<file path="src/rtl/alu_control_md.sv">
// alu_control_md: ALU control decoder with an iterative multiply/divide
// sequencer and HI/LO registers.
//
// Parameters:
//   WIDTH  - operand and HI/LO width
//   REG_OP - 0: Operation is combinational, 1: Operation is registered
//            (one cycle of latency, reset value 4'b1111)
//
// Optional build macro: MD_EARLY_OUT_EN
//   When defined, a multiply finishes as soon as the remaining multiplier
//   bits are all zero (1..WIDTH cycles). Divide always takes WIDTH cycles.
//
// Ports:
//   clk, rst_n        clock, asynchronous active-low reset
//   valid             ALUOp/Funct/a/b carry a live instruction
//   ALUOp, Funct      operation class and funct field from main control
//   a, b              rs / rt operands
//   Operation         4-bit ALU operation code
//   md_sel            writeback select: 00 ALU, 01 HI, 10 LO
//   stall             hold the current instruction in place
//   md_busy           sequencer running
//   md_done           one-cycle pulse after HI/LO are updated
//   hi, lo            HI/LO registers
module alu_control_md #(
  parameter int unsigned WIDTH  = 32,
  parameter int unsigned REG_OP = 0
) (
  input  logic             clk,
  input  logic             rst_n,
  input  logic             valid,
  input  logic [1:0]       ALUOp,
  input  logic [5:0]       Funct,
  input  logic [WIDTH-1:0] a,
  input  logic [WIDTH-1:0] b,
  output logic [3:0]       Operation,
  output logic [1:0]       md_sel,
  output logic             stall,
  output logic             md_busy,
  output logic             md_done,
  output logic [WIDTH-1:0] hi,
  output logic [WIDTH-1:0] lo
);

  localparam int unsigned CW = $clog2(WIDTH + 1);
  localparam int unsigned PW = 2 * WIDTH;

  typedef enum logic {S_IDLE, S_RUN} state_e;

  state_e           state_q, state_d;
  logic [CW-1:0]    cnt_q, cnt_d;
  logic [WIDTH-1:0] acc_q, acc_d;     // partial product high half / remainder
  logic [WIDTH-1:0] lsr_q, lsr_d;     // multiplier+product low / dividend+quotient
  logic [WIDTH-1:0] opnd_q, opnd_d;   // |multiplicand| or |divisor|
  logic             mul_q, mul_d;
  logic             neg_q, neg_d;     // negate product / quotient
  logic             rneg_q, rneg_d;   // negate remainder
  logic             div0_q, div0_d;
  logic [WIDTH-1:0] hi_q, hi_d;
  logic [WIDTH-1:0] lo_q, lo_d;
  logic             done_q, done_d;

  logic [3:0] op_c;
  logic       alu_r_c, is_md_c, is_mf_c, start_c;

  // Operation decode; every ALUOp/Funct combination has a defined code.
  always_comb begin
    op_c = 4'b1111;
    case (ALUOp)
      2'b00: op_c = 4'b0010;
      2'b01: op_c = 4'b0110;
      2'b10: begin
        case (Funct)
          6'b100000, 6'b100001: op_c = 4'b0010;
          6'b100010, 6'b100011: op_c = 4'b0110;
          6'b100100:            op_c = 4'b0000;
          6'b100101:            op_c = 4'b0001;
          6'b100110:            op_c = 4'b0011;
          6'b100111:            op_c = 4'b1100;
          6'b101010:            op_c = 4'b0111;
          6'b101011:            op_c = 4'b1000;
          default:              op_c = 4'b1111;
        endcase
      end
      default: op_c = 4'b1111;
    endcase
  end

  generate
    if (REG_OP != 0) begin : g_op_reg
      logic [3:0] op_q;
      always_ff @(posedge clk or negedge rst_n) begin
        if (!rst_n) op_q <= 4'b1111;
        else        op_q <= op_c;
      end
      assign Operation = op_q;
    end else begin : g_op_comb
      assign Operation = op_c;
    end
  endgenerate

  // Writeback select for MFHI / MFLO.
  always_comb begin
    md_sel = 2'b00;
    if (ALUOp == 2'b10) begin
      if (Funct == 6'b010000)      md_sel = 2'b01;
      else if (Funct == 6'b010010) md_sel = 2'b10;
    end
  end

  assign alu_r_c = (ALUOp == 2'b10);
  assign is_md_c = (Funct[5:2] == 4'b0110);  // MULT/MULTU/DIV/DIVU
  assign is_mf_c = (Funct == 6'b010000) || (Funct == 6'b010010);
  assign start_c = valid && alu_r_c && is_md_c && (state_q == S_IDLE);
  assign md_busy = (state_q == S_RUN);
  // The issuing mult/div stalls in its start cycle too, so it retires once.
  assign stall   = valid && alu_r_c && (is_md_c || is_mf_c) && (md_busy || start_c);

  // Operand magnitudes and sign flags captured at start (Funct[0]=0: signed).
  logic             sa_c, sb_c;
  logic [WIDTH-1:0] abs_a_c, abs_b_c;
  assign sa_c    = ~Funct[0] & a[WIDTH-1];
  assign sb_c    = ~Funct[0] & b[WIDTH-1];
  assign abs_a_c = sa_c ? -a : a;
  assign abs_b_c = sb_c ? -b : b;

  // One radix-2 shift-add multiply step.
  logic [WIDTH:0]   mul_sum_c;
  logic [WIDTH-1:0] mul_acc_c, mul_lsr_c;
  assign mul_sum_c = {1'b0, acc_q} + (lsr_q[0] ? {1'b0, opnd_q} : {(WIDTH+1){1'b0}});
  assign mul_acc_c = mul_sum_c[WIDTH:1];
  assign mul_lsr_c = {mul_sum_c[0], lsr_q[WIDTH-1:1]};

  // One restoring-divide step; a zero divisor yields all-ones quotient, remainder = dividend.
  logic [WIDTH:0]   div_shift_c, div_diff_c;
  logic             qbit_c;
  logic [WIDTH-1:0] div_acc_c, div_lsr_c;
  assign div_shift_c = {acc_q, lsr_q[WIDTH-1]};
  assign div_diff_c  = div_shift_c - {1'b0, opnd_q};
  assign qbit_c      = ~div_diff_c[WIDTH];
  assign div_acc_c   = qbit_c ? div_diff_c[WIDTH-1:0] : div_shift_c[WIDTH-1:0];
  assign div_lsr_c   = {lsr_q[WIDTH-2:0], qbit_c};

  logic          last_c, early_c, finish_c;
  logic [PW-1:0] prod_raw_c, prod_c;
  assign last_c     = (cnt_q == CW'(WIDTH - 1));
  assign prod_raw_c = {mul_acc_c, mul_lsr_c};

`ifdef MD_EARLY_OUT_EN
  // Remaining multiplier bits sit in the low WIDTH-steps bits of lsr; once
  // they are zero the product only needs the outstanding right shift.
  int unsigned      steps_c;
  logic [WIDTH-1:0] rem_mask_c;
  assign steps_c    = 32'(cnt_q) + 32'd1;
  assign rem_mask_c = {WIDTH{1'b1}} >> steps_c;
  assign early_c    = mul_q && ((mul_lsr_c & rem_mask_c) == '0);
  assign prod_c     = prod_raw_c >> (WIDTH - steps_c);
`else
  assign early_c = 1'b0;
  assign prod_c  = prod_raw_c;
`endif

  assign finish_c = last_c || early_c;

  // Sign-corrected results written to HI/LO at the finishing edge.
  logic [PW-1:0]    prod_s_c;
  logic [WIDTH-1:0] quot_c, rem_c, res_hi_c, res_lo_c;
  assign prod_s_c = neg_q ? -prod_c : prod_c;
  assign quot_c   = div0_q ? {WIDTH{1'b1}} : (neg_q ? -div_lsr_c : div_lsr_c);
  assign rem_c    = rneg_q ? -div_acc_c : div_acc_c;
  assign res_hi_c = mul_q ? prod_s_c[PW-1:WIDTH] : rem_c;
  assign res_lo_c = mul_q ? prod_s_c[WIDTH-1:0] : quot_c;

  // Sequencer next-state logic.
  always_comb begin
    state_d = state_q;
    cnt_d   = cnt_q;
    acc_d   = acc_q;
    lsr_d   = lsr_q;
    opnd_d  = opnd_q;
    mul_d   = mul_q;
    neg_d   = neg_q;
    rneg_d  = rneg_q;
    div0_d  = div0_q;
    hi_d    = hi_q;
    lo_d    = lo_q;
    done_d  = 1'b0;
    case (state_q)
      S_IDLE: begin
        if (start_c) begin
          state_d = S_RUN;
          cnt_d   = '0;
          acc_d   = '0;
          mul_d   = ~Funct[1];
          neg_d   = sa_c ^ sb_c;
          rneg_d  = sa_c;
          div0_d  = (b == '0);
          if (!Funct[1]) begin
            opnd_d = abs_a_c;
            lsr_d  = abs_b_c;
          end else begin
            opnd_d = abs_b_c;
            lsr_d  = abs_a_c;
          end
        end
      end
      S_RUN: begin
        cnt_d = cnt_q + CW'(1);
        acc_d = mul_q ? mul_acc_c : div_acc_c;
        lsr_d = mul_q ? mul_lsr_c : div_lsr_c;
        if (finish_c) begin
          state_d = S_IDLE;
          hi_d    = res_hi_c;
          lo_d    = res_lo_c;
          done_d  = 1'b1;
        end
      end
      default: state_d = S_IDLE;
    endcase
  end

  always_ff @(posedge clk or negedge rst_n) begin
    if (!rst_n) begin
      state_q <= S_IDLE;
      cnt_q   <= '0;
      acc_q   <= '0;
      lsr_q   <= '0;
      opnd_q  <= '0;
      mul_q   <= 1'b0;
      neg_q   <= 1'b0;
      rneg_q  <= 1'b0;
      div0_q  <= 1'b0;
      hi_q    <= '0;
      lo_q    <= '0;
      done_q  <= 1'b0;
    end else begin
      state_q <= state_d;
      cnt_q   <= cnt_d;
      acc_q   <= acc_d;
      lsr_q   <= lsr_d;
      opnd_q  <= opnd_d;
      mul_q   <= mul_d;
      neg_q   <= neg_d;
      rneg_q  <= rneg_d;
      div0_q  <= div0_d;
      hi_q    <= hi_d;
      lo_q    <= lo_d;
      done_q  <= done_d;
    end
  end

  assign md_done = done_q;
  assign hi      = hi_q;
  assign lo      = lo_q;

endmodule

</file>
<file path="config.mk">
export PLATFORM = ihp-sg13g2
export DESIGN_NAME = alu_control_md
export DESIGN_NICKNAME = d
export VERILOG_FILES = /design/src/rtl/alu_control_md.sv
export SDC_FILE = /design/constraint.sdc
export NUM_CORES = 1
export LEC_CHECK = 0
export BUFFER_PORTS_ARGS = -buffer_cell sg13g2_buf_2
export CORE_ASPECT_RATIO = 1.75
export CORE_UTILIZATION = 35
export CTS_CLUSTER_DIAMETER = 60
export DETAILED_ROUTE_END_ITERATION = 6
export PLACE_DENSITY = 0.52
export SLEW_MARGIN = 0
export SYNTH_ARGS = -nofsm -noshare
export SYNTH_HDL_FRONTEND = slang
export SYNTH_SLANG_ARGS = --single-unit
</file>
<file path="constraint.sdc">
create_clock -name clk -period 3.7 [get_ports clk]
set_input_delay 0.185 -clock clk [delete_from_list [all_inputs] [get_ports clk]]
set_output_delay 0.185 -clock clk [all_outputs]
set_load 0.01 [all_outputs]
</file>
==> results of run 1 <==
## power groups by stage
stage                     clock network [mW]  logic [mW]  registers (mW)
after floorplan                            0        4.03            3.10
after global placement                     0        5.69            3.28
after detailed placement                   0        5.73            3.28
after CTS                               2.75        5.76            3.27
after global routing                    2.84        6.40            3.30
final                                   2.73        5.87            3.27
## sequential cells by signal (all words and copies together), names as in the netlist
register,flops
acc_q,32
cnt_q,6
div0_q,1
hi,32
lo,32
lsr_q,32
md_busy,1
md_done,1
mul_q,1
neg_q,1
opnd_q,32
rneg_q,1
## worst max-delay path: cells and delay by family, from the launching register on
kind,cells,cell delay [ns]
multiplexers,1,0.14
buffers and inverters,4,0.50
AO/OA/AOI/OAI,3,0.34
flip-flops,1,0.18
AND/OR/NAND/NOR,12,2.16
## repair_timing
| item | in CTS | in global routing |
|---|---|---|
| pin swaps | 4 | 22 |
| gates resized for setup | 0 | 16 |
| endpoints found under the hold margin | 0 | 0 |
| setup buffers | 5 | 23 |
| endpoints found under the setup margin | 5 | 14 |
## kinds of logic (layout without fill, tap and decap cells)
group / after synthesis / after routing / synth area share (%)
AOI/OAI and AO/OA: 718 / 718 / 21.2
xor gates and xnor gates: 289 / 289 / 12.3
buffers and inverters: 451 / 731 / 9.85
DFF: 172 / 172 / 24.6
muxes: 78 / 78 / 4.14
and+or+nand+nor: 1098 / 1098 / 28.0
## layer usage
metal   global-route usage (%)  share of wire, %
Metal2                    31.2                55
Metal4                    1.85                11
Metal5                       0             0.068
Metal3                    13.1                34
## layout make-up
class | count | area share (%)
sequential | 172 | 22.0
multi-input combinational | 2183 | 58.7
clock inverter | 12 | 0.170
clock buffer | 49 | 5.80
inverter | 86 | 1.22
timing repair buffer | 584 | 12.1
## how the worst max path moves through the flow
stage / slack (ns) / to
6_report: 0.22 / hi[31]$_DFFE_PN0P_
2_1_floorplan: 0.58 / hi[31]$_DFFE_PN0P_
5_1_grt: -0.01 / hi[30]$_DFFE_PN0P_
3_5_place_dp: -0.27 / hi[31]$_DFFE_PN0P_
3_3_place_gp: -0.25 / hi[31]$_DFFE_PN0P_
4_1_cts: 0.01 / hi[31]$_DFFE_PN0P_
## layout by cell type (no fill, tap or decap), drive strengths merged
cell type  count
buf          633
dfrbpq       172
nand3         87
mux2          78
o21ai        335
and4          12
nor2b         42
a221oi        69
or4           12
or2           34
xnor2        173
nand3b        21
nor4          59
inv           98
nand2b        67
and3          22
a21o          72
xor2         116
a21oi        193
nor3          77
nand4         30
nor2         240
or3           26
a22oi         49
and2          45
nand2        324
## per-stage QoR
step,util [%],hold WS (ns)
global route,39.5,0.124
CTS,39.2,0.104
global placement,36.8,0.272
finish,39.5,0.140
detailed placement,36.8,0.276
floorplan,-,0.260
==> run_summary.xml, run 1 <==
<?xml version="1.0" encoding="UTF-8"?>
<metrics>
  <group name="clock_network">
    <metric name="cts_tree" unit="">built</metric>
    <metric name="insertion_delay" unit="ns">0.30</metric>
    <metric name="cts_sinks" unit="">172</metric>
    <metric name="ctsHtreeMaxLevel" unit="">5</metric>
    <metric name="cts.clk_slew.worst_paths" unit="ns">0.03</metric>
    <metric name="clockRootBuffer" unit="">sg13g2_buf_16</metric>
    <metric name="tritoncts.num_buffers" unit="">49</metric>
    <metric name="hold_buffers" unit="">0</metric>
    <metric name="cts_buffer_depth" unit="">3</metric>
  </group>
  <group name="hold_path">
    <metric name="worstHoldEndpoint" unit="">div0_q$_DFFE_PN0P_</metric>
    <metric name="hold_start" unit="">b[30]</metric>
    <metric name="type_of_the_most_critical_hold_path" unit="">input pin to flip-flop</metric>
    <metric name="whs_path_depth" unit="">4</metric>
  </group>
  <group name="critical_path">
    <metric name="depth_of_the_worst_register_to_register_path" unit="">20</metric>
    <metric name="critPathSlowestCell" unit="">sg13g2_or4_1</metric>
    <metric name="cpPeakStageDelay" unit="ns">0.28</metric>
    <metric name="critical_path.cell_chain" unit="">nor4_2 &gt; nand4_1 &gt; or4_1 &gt; nand3b_1 &gt; buf_4 &gt; nor3_2 &gt; nand4_1 &gt; nor4_2 &gt; nand4_1 &gt; buf_2 &gt; o21ai_1 &gt; buf_4 &gt; and4_2 &gt; nand4_1 &gt; a221oi_1 &gt; buf_2 &gt; and4_1 &gt; a21oi_2 &gt; mux2_1 &gt; nand4_1</metric>
    <metric name="reg2reg_slack" unit="ns">0.22</metric>
    <metric name="timing.rr.end" unit="">hi[31]$_DFFE_PN0P_</metric>
    <metric name="path_common_cell" unit="">sg13g2_nand4_1</metric>
    <metric name="required" unit="ns">3.87</metric>
    <metric name="timing.rr.start" unit="">lsr_q[3]$_DFFE_PN0P_</metric>
    <metric name="timing.setup.critical_path_class" unit="">flip-flop to flip-flop</metric>
    <metric name="worstSetupEndpointType" unit="">flip-flop</metric>
    <metric name="worst_setup_path_start_kind" unit="">flip-flop</metric>
    <metric name="crit_start" unit="">lsr_q[3]$_DFFE_PN0P_</metric>
    <metric name="highest_net_fanout_along_the_worst_path" unit="">3</metric>
    <metric name="worstPathArrival" unit="ns">3.64</metric>
  </group>
  <group name="timing">
    <metric name="tns" unit="ns">0</metric>
    <metric name="drv_slew" unit="">0</metric>
    <metric name="fmax" unit="MHz">288</metric>
    <metric name="setup_ws" unit="ns">0.224</metric>
    <metric name="fin_skew" unit="ns">0.00684</metric>
    <metric name="fanout_violations" unit="">1</metric>
    <metric name="timing.final.crit_share" unit="%">93.9</metric>
    <metric name="worstMarginPinSlew" unit="ns">0.463</metric>
    <metric name="worst_slew_margin_rel" unit="%">81.5</metric>
    <metric name="final_period_minus_worst_setup_slack" unit="ns">3.48</metric>
    <metric name="setup_violations" unit="">0</metric>
    <metric name="report.final.hold_viol_count" unit="">0</metric>
  </group>
  <group name="grt">
    <metric name="wire_length_of_the_first_global_routing_pass" unit="um">153000</metric>
    <metric name="grt_max_degree" unit="">17</metric>
    <metric name="global_route.overflow_total" unit="">0</metric>
    <metric name="grt_pass1_vias" unit="">19800</metric>
    <metric name="antenna_found_initial" unit="">1</metric>
    <metric name="track_usage" unit="%">11.1</metric>
  </group>
  <group name="placed_design">
    <metric name="finalWeightedCongestion" unit="">0.542</metric>
    <metric name="post-dp-hpwl" unit="um">88600</metric>
    <metric name="postPlaceCellArea" unit="um^2">35700</metric>
    <metric name="numPlacedInstances" unit="">2997</metric>
    <metric name="port_buffers" unit="">147</metric>
    <metric name="pre_cts_ws" unit="ns">-0.272</metric>
  </group>
  <group name="finish">
    <metric name="final_cells" unit="">3086</metric>
    <metric name="final_net_count" unit="">3151</metric>
    <metric name="final_layout_size_suffix_gt1_share" unit="%">8.00</metric>
    <metric name="multi_input_comb_area" unit="um^2">22500</metric>
    <metric name="final-seq-area" unit="um^2">8430</metric>
    <metric name="antenna_cells_inserted" unit="">0</metric>
    <metric name="stdcell_area" unit="um^2">38300</metric>
    <metric name="fillerInstances" unit="">6387</metric>
    <metric name="area_growth" unit="%">12.0</metric>
  </group>
  <group name="pwr">
    <metric name="power.share.switching" unit="%">39.9</metric>
    <metric name="power_density_relative_to_cell_area" unit="nW/um^2">310</metric>
    <metric name="int_power" unit="mW">7.13</metric>
    <metric name="p_seq_share" unit="%">27.6</metric>
    <metric name="tot_pwr" unit="mW">11.9</metric>
    <metric name="power.switching" unit="mW">4.74</metric>
    <metric name="p_comb_share" unit="%">49.5</metric>
    <metric name="clock_network_fraction_of_total_power" unit="%">23.0</metric>
    <metric name="power.ir.vdd_worst" unit="mV">13.0</metric>
    <metric name="leak_pwr" unit="nW">3830</metric>
  </group>
  <group name="die">
    <metric name="boundaryPins" unit="">148</metric>
    <metric name="std_cell_rows" unit="">109</metric>
    <metric name="chipHeight" unit="um">449</metric>
    <metric name="tap_cells" unit="">0</metric>
    <metric name="initial_util" unit="%">35.2</metric>
    <metric name="die_width" unit="um">271</metric>
    <metric name="dieArea" unit="um^2">122000</metric>
    <metric name="core_area" unit="um^2">97100</metric>
  </group>
  <group name="routing">
    <metric name="wl_metal4" unit="um">11700</metric>
    <metric name="ant_nets" unit="">0</metric>
    <metric name="vias_per_cell" unit="">6.99</metric>
    <metric name="num_vias" unit="">21600</metric>
    <metric name="initialDrtViolationCount" unit="">1623</metric>
    <metric name="first_pass_detailed_route_iteration_total" unit="">5</metric>
    <metric name="post-route-drc-count" unit="">0</metric>
    <metric name="routed_wirelength" unit="um">105000</metric>
    <metric name="metal3_length" unit="um">35800</metric>
    <metric name="wirelength_metal2" unit="um">57800</metric>
    <metric name="routed_wirelength_normalized_by_instance_count" unit="um">34.2</metric>
  </group>
  <group name="logic_synthesis">
    <metric name="synth-warning-count" unit="">1</metric>
    <metric name="synth_largest_type_area_fraction" unit="%">24.6</metric>
    <metric name="netlist-cell-type-count" unit="">31</metric>
    <metric name="mappedNetlistArea" unit="um^2">34200</metric>
    <metric name="yosysTopAreaCell" unit="">sg13g2_dfrbpq_1</metric>
    <metric name="synth_cells" unit="">2806</metric>
    <metric name="synth_sequential_area_ratio" unit="%">24.6</metric>
    <metric name="synth_area_leaders" unit="">sg13g2_dfrbpq_1 (25%), sg13g2_o21ai_1 (8.9%), sg13g2_xnor2_1 (7.3%)</metric>
    <metric name="synth_most_common_cell" unit="">sg13g2_o21ai_1</metric>
    <metric name="post_synth_most_frequent_cells" unit="">sg13g2_o21ai_1 (335), sg13g2_nand2_1 (324), sg13g2_buf_1 (308), sg13g2_nor2_1 (240), sg13g2_a21oi_1 (193)</metric>
    <metric name="synthesis.area_per_instance" unit="um^2">12.2</metric>
    <metric name="synth_flop_type" unit="">sg13g2_dfrbpq_1</metric>
    <metric name="synth_seq_cells" unit="">172</metric>
    <metric name="synth_net_count" unit="">2881</metric>
  </group>
  <group name="run_status">
    <metric name="violated_checks" unit="">fanout limit</metric>
    <metric name="status" unit="">finished, violations left</metric>
  </group>
  <group name="flow_run">
    <metric name="drv.max_cap_violation_count" unit="">0</metric>
  </group>
</metrics>
Power figures use the tool's default switching activity.
==> run 2: changes to the inputs <==
Settings changed: ABC_AREA from default to 0, REMOVE_ABC_BUFFERS from default to 1.
==> run 2 against run 1 <==
Net effect: the flow still finishes with violations (fanout limit); setup slack improved by 0.011 ns; first-iteration DRC count rose by 10%; via count fell by 3.3%; fmax rose by 0.31%; register-to-register slack barely moved; cell count fell by 0.16%; core utilization fell by 0.063 points; flip-flop and latch count did not move; worst hold slack improved by 0.024 ns; largest cell class unchanged.
==> run_summary.xml, run 2 (synthesis gave the netlist of run 1 again) <==
<?xml version="1.0" encoding="UTF-8"?>
<metrics>
  <group name="run_status">
    <metric name="status" unit="">finished, violations left</metric>
    <metric name="violated_checks" unit="">fanout limit</metric>
  </group>
  <group name="finish">
    <metric name="final_net_count" unit="">3146</metric>
    <metric name="area_growth" unit="%">11.8</metric>
    <metric name="final-seq-area" unit="um^2">8430</metric>
    <metric name="multi_input_comb_area" unit="um^2">22500</metric>
    <metric name="mostFrequentLayoutCell" unit="">sg13g2_buf_1</metric>
    <metric name="fillerInstances" unit="">6401</metric>
    <metric name="layout_common_cells" unit="">sg13g2_buf_1 (395), sg13g2_o21ai_1 (335), sg13g2_nand2_1 (324)</metric>
    <metric name="antenna_cells_inserted" unit="">0</metric>
    <metric name="post-route-util" unit="%">39.4</metric>
    <metric name="final_layout_size_suffix_gt1_share" unit="%">8.05</metric>
  </group>
  <group name="grt">
    <metric name="wire_length_of_the_first_global_routing_pass" unit="um">146000</metric>
    <metric name="grt_max_degree" unit="">17</metric>
    <metric name="grt_pass1_vias" unit="">19700</metric>
    <metric name="track_usage" unit="%">10.4</metric>
    <metric name="antenna_found_initial" unit="">0</metric>
    <metric name="global_route.overflow_total" unit="">0</metric>
  </group>
  <group name="timing">
    <metric name="worst_slew_margin_rel" unit="%">83.7</metric>
    <metric name="timing.final.crit_share" unit="%">93.7</metric>
    <metric name="unrepaired_setup_endpoints_after_global_routing" unit="">yes</metric>
    <metric name="fmax" unit="MHz">289</metric>
    <metric name="report.final.hold_viol_count" unit="">0</metric>
    <metric name="setup_violations" unit="">0</metric>
    <metric name="fanout_violations" unit="">1</metric>
    <metric name="tns" unit="ns">0</metric>
    <metric name="fin_skew" unit="ns">0.00980</metric>
    <metric name="final_period_minus_worst_setup_slack" unit="ns">3.47</metric>
    <metric name="drv_slew" unit="">0</metric>
    <metric name="worstMarginPinSlew" unit="ns">0.409</metric>
  </group>
  <group name="pwr">
    <metric name="int_power" unit="mW">7.14</metric>
    <metric name="power.share.switching" unit="%">38.4</metric>
    <metric name="power.switching" unit="mW">4.45</metric>
    <metric name="leak_pwr" unit="nW">3830</metric>
    <metric name="p_comb_share" unit="%">48.1</metric>
    <metric name="p_seq_share" unit="%">28.2</metric>
    <metric name="power.ir.vdd_worst" unit="mV">10.2</metric>
    <metric name="clock_network_fraction_of_total_power" unit="%">23.7</metric>
    <metric name="power_density_relative_to_cell_area" unit="nW/um^2">303</metric>
  </group>
  <group name="routing">
    <metric name="vias_per_cell" unit="">6.78</metric>
    <metric name="ant_nets" unit="">0</metric>
    <metric name="num_vias" unit="">20900</metric>
    <metric name="first_pass_detailed_route_iteration_total" unit="">5</metric>
    <metric name="initialDrtViolationCount" unit="">1789</metric>
    <metric name="post-route-drc-count" unit="">0</metric>
    <metric name="routed_wirelength" unit="um">98300</metric>
    <metric name="routed_wirelength_normalized_by_instance_count" unit="um">31.9</metric>
  </group>
  <group name="die">
    <metric name="initial_util" unit="%">35.2</metric>
    <metric name="core_area" unit="um^2">97100</metric>
    <metric name="tap_cells" unit="">0</metric>
    <metric name="std_cell_rows" unit="">109</metric>
    <metric name="die_width" unit="um">271</metric>
    <metric name="boundaryPins" unit="">148</metric>
    <metric name="dieArea" unit="um^2">122000</metric>
    <metric name="chipHeight" unit="um">449</metric>
  </group>
  <group name="critical_path">
    <metric name="required" unit="ns">3.86</metric>
    <metric name="depth_of_the_worst_register_to_register_path" unit="">20</metric>
    <metric name="timing.rr.start" unit="">lsr_q[0]$_DFFE_PN0P_</metric>
    <metric name="worstSetupEndpointType" unit="">flip-flop</metric>
    <metric name="crit_start" unit="">lsr_q[0]$_DFFE_PN0P_</metric>
    <metric name="reg2reg_slack" unit="ns">0.23</metric>
    <metric name="timing.setup.critical_path_class" unit="">flip-flop to flip-flop</metric>
    <metric name="highest_net_fanout_along_the_worst_path" unit="">8</metric>
    <metric name="worstPathArrival" unit="ns">3.63</metric>
    <metric name="worst_setup_path_start_kind" unit="">flip-flop</metric>
  </group>
  <group name="clock_network">
    <metric name="cts.clk_slew.worst_paths" unit="ns">0.02</metric>
    <metric name="insertion_delay" unit="ns">0.30</metric>
    <metric name="cts_buffer_depth" unit="">3</metric>
    <metric name="cts_sinks" unit="">172</metric>
    <metric name="cts_tree" unit="">built</metric>
    <metric name="ctsHtreeMaxLevel" unit="">5</metric>
    <metric name="tritoncts.num_buffers" unit="">49</metric>
    <metric name="clockRootBuffer" unit="">sg13g2_buf_16</metric>
  </group>
  <group name="placed_design">
    <metric name="finalWeightedCongestion" unit="">0.521</metric>
    <metric name="post-dp-hpwl" unit="um">81700</metric>
    <metric name="port_buffers" unit="">147</metric>
  </group>
  <group name="hold_path">
    <metric name="hold_start" unit="">b[30]</metric>
    <metric name="whs_path_depth" unit="">4</metric>
    <metric name="type_of_the_most_critical_hold_path" unit="">input pin to flip-flop</metric>
  </group>
  <group name="flow_run">
    <metric name="drv.max_cap_violation_count" unit="">0</metric>
  </group>
</metrics>
==> run 2: layout make-up <==
type	count	area share [%]
Clock buffer	49	5.81
Clock inverter	12	0.171
Sequential cell	172	22.0
Multi-Input combinational cell	2183	58.7
Inverter	86	1.23
Timing Repair Buffer	579	12.1
==> run 2: final timing paths <==
path	end
worst max-delay path	hi[31]$_DFFE_PN0P_
worst min-delay path	div0_q$_DFFE_PN0P_
worst max register to register	hi[31]$_DFFE_PN0P_
worst min register to register	hi[21]$_DFFE_PN0P_
max in group asynchronous	lsr_q[3]$_DFFE_PN0P_
min in group asynchronous	lsr_q[23]$_DFFE_PN0P_
==> run 2: worst max-delay path, cell delays in order (launching register included) <==
cell and delay (ns):
sg13g2_dfrbpq_1 0.20, sg13g2_buf_8 0.10, sg13g2_buf_4 0.11, sg13g2_buf_1 0.14, sg13g2_nand2_1 0.09, sg13g2_xnor2_1 0.14, sg13g2_a221oi_1 0.17, sg13g2_o21ai_1 0.12
sg13g2_a221oi_1 0.29, sg13g2_o21ai_1 0.25, sg13g2_and3_1 0.17, sg13g2_a221oi_1 0.22, sg13g2_xnor2_1 0.14, sg13g2_and4_1 0.19, sg13g2_nand4_1 0.13, sg13g2_buf_2 0.12
sg13g2_a221oi_1 0.22, sg13g2_and4_1 0.21, sg13g2_a21oi_1 0.08, sg13g2_mux2_1 0.16, sg13g2_nand4_1 0.08
==> run 2: repair_timing <==
item                                    CTS  global route
endpoints found under the setup margin    0             8
setup buffers                             0            13
resized for setup                         0             6
hold buffers                              0             0
==> run 2: routing by layer <==
layer	share of wire [%]	track usage (%)	wire length (um)
Metal3	37	13.7	36300
Metal5	0.061	0	60
Metal2	55	28.4	53600
Metal4	8.5	1.07	8380
==> run 2: power groups by stage <==
stage	Clock [mW]	Sequential (mW)	Combinational (mW)
final	2.74	3.27	5.58
after global placement	0	3.29	5.47
after global routing	2.86	3.31	6.15
after detailed placement	0	3.29	5.51
after CTS	2.77	3.27	5.53
after floorplan	0	3.47	3.27
==> run 2: stage by stage <==
| step | setup slack [ns] | hold slack [ns] | std cells | total power [mW] | area, um^2 |
|---|---|---|---|---|---|
| floorplan | -0.324 | 0.260 | 2441 | 6.74 | 31300 |
| global placement | 0.0744 | 0.273 | 3007 | 8.76 | 35800 |
| detailed placement | -0.0204 | 0.275 | 3007 | 8.80 | 35800 |
| CTS | 0.0290 | 0.121 | 3068 | 11.6 | 38100 |
| global route | -0.0296 | 0.119 | 3081 | 12.3 | 38300 |
| finish | 0.235 | 0.165 | 3081 | 11.6 | 38300 |
==> run 3: changes to the inputs <==
--- a/config.mk
+++ b/config.mk
@@ -10,6 +10,7 @@
 export CORE_ASPECT_RATIO = 1.75
-export CORE_UTILIZATION = 35
+export CORE_UTILIZATION = 60
 export CTS_CLUSTER_DIAMETER = 60
 export DETAILED_ROUTE_END_ITERATION = 6
-export PLACE_DENSITY = 0.52
+export GPL_ROUTABILITY_DRIVEN = 0
+export PLACE_DENSITY = 0.81
 export REMOVE_ABC_BUFFERS = 1
==> constraint.sdc (replaced) <==
create_clock -name clk -period 3.7 [get_ports clk]
set_input_delay 0.925 -clock clk [delete_from_list [all_inputs] [get_ports clk]]
set_output_delay 0.925 -clock clk [all_outputs]
set_load 0.01 [all_outputs]
==> run 3 against run 2 <==
Net effect: the run still ends with fanout limit unresolved; first-iteration DRC count up 19%; worst hold slack gained 0.11 ns; clock-buffer cell count is the same; flip-flop and latch count stayed put; core utilization increased by 28 points; sequential power barely moved; cell count decreased by 1.4%; sequential share of layout area grew 0.22 points; non-clock buffer count fell by 44; clock power down 1%; final area fell by 0.95%; critical path type unchanged.
==> run_summary.xml, run 3 (synthesis gave the netlist of run 1 again) <==
<?xml version="1.0" encoding="UTF-8"?>
<metrics>
  <group name="clock_network">
    <metric name="clockRootBuffer" unit="">sg13g2_buf_16</metric>
    <metric name="cts_buffer_depth" unit="">3</metric>
    <metric name="cts.clk_slew.worst_paths" unit="ns">0.02</metric>
    <metric name="tritoncts.num_buffers" unit="">49</metric>
    <metric name="insertion_delay" unit="ns">0.30</metric>
    <metric name="cts_tree" unit="">built</metric>
    <metric name="cts_sinks" unit="">172</metric>
    <metric name="ctsHtreeMaxLevel" unit="">5</metric>
  </group>
  <group name="timing">
    <metric name="drv_slew" unit="">0</metric>
    <metric name="fanout_violations" unit="">1</metric>
    <metric name="hold-worst-slack" unit="ns">0.277</metric>
    <metric name="final_period_minus_worst_setup_slack" unit="ns">3.48</metric>
    <metric name="timing.final.crit_share" unit="%">94.0</metric>
    <metric name="setup_ws" unit="ns">0.224</metric>
    <metric name="fmax" unit="MHz">288</metric>
    <metric name="tns" unit="ns">0</metric>
    <metric name="fin_skew" unit="ns">0.0135</metric>
    <metric name="setup_violations" unit="">0</metric>
    <metric name="report.final.hold_viol_count" unit="">0</metric>
    <metric name="worst_slew_margin_rel" unit="%">84.8</metric>
    <metric name="worstMarginPinSlew" unit="ns">0.381</metric>
  </group>
  <group name="critical_path">
    <metric name="worstPathArrival" unit="ns">3.65</metric>
    <metric name="highest_net_fanout_along_the_worst_path" unit="">7</metric>
    <metric name="worstSetupEndpointType" unit="">flip-flop</metric>
    <metric name="timing.setup.critical_path_class" unit="">flip-flop to flip-flop</metric>
    <metric name="required" unit="ns">3.87</metric>
    <metric name="crit_start" unit="">acc_q[4]$_DFFE_PN0P_</metric>
    <metric name="worst_setup_path_start_kind" unit="">flip-flop</metric>
    <metric name="timing.rr.start" unit="">acc_q[4]$_DFFE_PN0P_</metric>
  </group>
  <group name="grt">
    <metric name="global_route.overflow_total" unit="">0</metric>
    <metric name="grt_pass1_vias" unit="">19200</metric>
    <metric name="wire_length_of_the_first_global_routing_pass" unit="um">129000</metric>
    <metric name="track_usage" unit="%">14.4</metric>
    <metric name="antenna_found_initial" unit="">0</metric>
    <metric name="grt_max_degree" unit="">17</metric>
  </group>
  <group name="finish">
    <metric name="mostFrequentLayoutCell" unit="">sg13g2_buf_1</metric>
    <metric name="stdcell_area" unit="um^2">37900</metric>
    <metric name="area_growth" unit="%">10.8</metric>
    <metric name="antenna_cells_inserted" unit="">0</metric>
    <metric name="layout_common_cells" unit="">sg13g2_buf_1 (363), sg13g2_o21ai_1 (335), sg13g2_nand2_1 (323)</metric>
    <metric name="final_net_count" unit="">3102</metric>
    <metric name="final_layout_size_suffix_gt1_share" unit="%">8.07</metric>
    <metric name="post-route-util" unit="%">67.1</metric>
  </group>
  <group name="routing">
    <metric name="num_vias" unit="">21400</metric>
    <metric name="post-route-drc-count" unit="">0</metric>
    <metric name="routed_wirelength" unit="um">84600</metric>
    <metric name="metal3_length" unit="um">31700</metric>
    <metric name="vias_per_cell" unit="">7.06</metric>
    <metric name="first_pass_detailed_route_iteration_total" unit="">5</metric>
    <metric name="wl_metal4" unit="um">11600</metric>
    <metric name="wirelength_metal2" unit="um">41300</metric>
    <metric name="ant_nets" unit="">0</metric>
    <metric name="initialDrtViolationCount" unit="">2135</metric>
    <metric name="routed_wirelength_normalized_by_instance_count" unit="um">27.8</metric>
  </group>
  <group name="die">
    <metric name="dieArea" unit="um^2">75600</metric>
    <metric name="boundaryPins" unit="">148</metric>
    <metric name="std_cell_rows" unit="">83</metric>
    <metric name="core_area" unit="um^2">56500</metric>
    <metric name="die_width" unit="um">216</metric>
    <metric name="chipHeight" unit="um">351</metric>
    <metric name="tap_cells" unit="">0</metric>
    <metric name="initial_util" unit="%">60.6</metric>
  </group>
  <group name="placed_design">
    <metric name="pre_cts_ws" unit="ns">0.0709</metric>
    <metric name="postPlaceCellArea" unit="um^2">35400</metric>
    <metric name="post-dp-hpwl" unit="um">67700</metric>
    <metric name="port_buffers" unit="">147</metric>
  </group>
  <group name="flow_run">
    <metric name="drv.max_cap_violation_count" unit="">0</metric>
  </group>
  <group name="hold_path">
    <metric name="type_of_the_most_critical_hold_path" unit="">flip-flop to flip-flop</metric>
    <metric name="hold_start" unit="">hi[24]$_DFFE_PN0P_</metric>
  </group>
  <group name="run_status">
    <metric name="violated_checks" unit="">fanout limit</metric>
    <metric name="status" unit="">finished, violations left</metric>
  </group>
  <group name="pwr">
    <metric name="leak_pwr" unit="nW">1390</metric>
    <metric name="power.ir.vdd_worst" unit="mV">7.41</metric>
    <metric name="power_density_relative_to_cell_area" unit="nW/um^2">300</metric>
  </group>
</metrics>
[run 3: changes by cell type in the layout (fill, tap and decap cells not counted), moves of 2 or more]
cell             delta
sg13g2_a21oi_1      -3
sg13g2_nor4_2       +2
sg13g2_dfrbpq_1     -2
sg13g2_nor4_1       -2
sg13g2_a21oi_2      +3
sg13g2_buf_2        -3
sg13g2_buf_8        -2
sg13g2_dfrbpq_2     +2
sg13g2_buf_4        -7
sg13g2_buf_1       -32
[run 3: layer usage]
metal | share of wire [%] | GRT usage, %
Metal2 | 49 | 38.4
Metal3 | 37 | 18.9
Metal4 | 14 | 2.52
Metal5 | 0.046 | 0
[run 3: critical path, cell delays in order, from the launching register on]
cell,delay (ns)
sg13g2_dfrbpq_1,0.23
sg13g2_buf_1,0.16
sg13g2_a22oi_1,0.17
sg13g2_nand3_1,0.11
sg13g2_a21o_1,0.18
sg13g2_nand3b_1,0.11
sg13g2_nand2_1,0.16
sg13g2_a221oi_1,0.25
sg13g2_buf_1,0.22
sg13g2_o21ai_1,0.09
sg13g2_a22oi_1,0.30
sg13g2_xnor2_1,0.30
sg13g2_nand4_1,0.20
sg13g2_buf_2,0.13
sg13g2_a221oi_1,0.23
sg13g2_nand4_1,0.19
sg13g2_and3_1,0.13
sg13g2_o21ai_1,0.10
sg13g2_nand3_1,0.09
[run 3: cell type report]
type / count / area [um^2]
multi-input cells: 2183 / 22500
fillers: 2870 / 18600
flip-flops and latches: 172 / 8430
repair buffers: 535 / 4210
clock buffers: 49 / 2220
inverters: 86 / 470
clock inverters: 12 / 65.3
[run 3: metrics by stage]
step	std cells	power, mW
5_1_grt	3037	12.0
6_report	3037	11.4
3_5_place_dp	2953	8.43
2_1_floorplan	2441	6.74
4_1_cts	3014	11.2
3_3_place_gp	2953	8.28
[run 3: repair_timing]
action,in CTS,in global routing
hold buffers,0,0
setup endpoints to repair,0,4
gates resized for setup,0,18
setup buffers,0,23
[run 3: where the power goes]
part           total [mW]  switching, mW  internal (mW)
clock network        2.70          0.769           1.93
registers            3.30          0.290           3.01
logic                5.39           3.22           2.17
[run 3: worst paths after layout]
kind | to | slack, ns | depth (start not counted)
max | hi[30]$_DFFE_PN0P_ | 0.22 | 18
min | hi[24]$_DFFE_PN0P_ | 0.28 | 2
max reg2reg | hi[30]$_DFFE_PN0P_ | 0.22 | 18
min reg2reg | hi[24]$_DFFE_PN0P_ | 0.28 | 2
max in group asynchronous | lo[17]$_DFFE_PN0P_ | 1.77 | 5
min in group asynchronous | opnd_q[25]$_DFFE_PN0P_ | 1.09 | 2
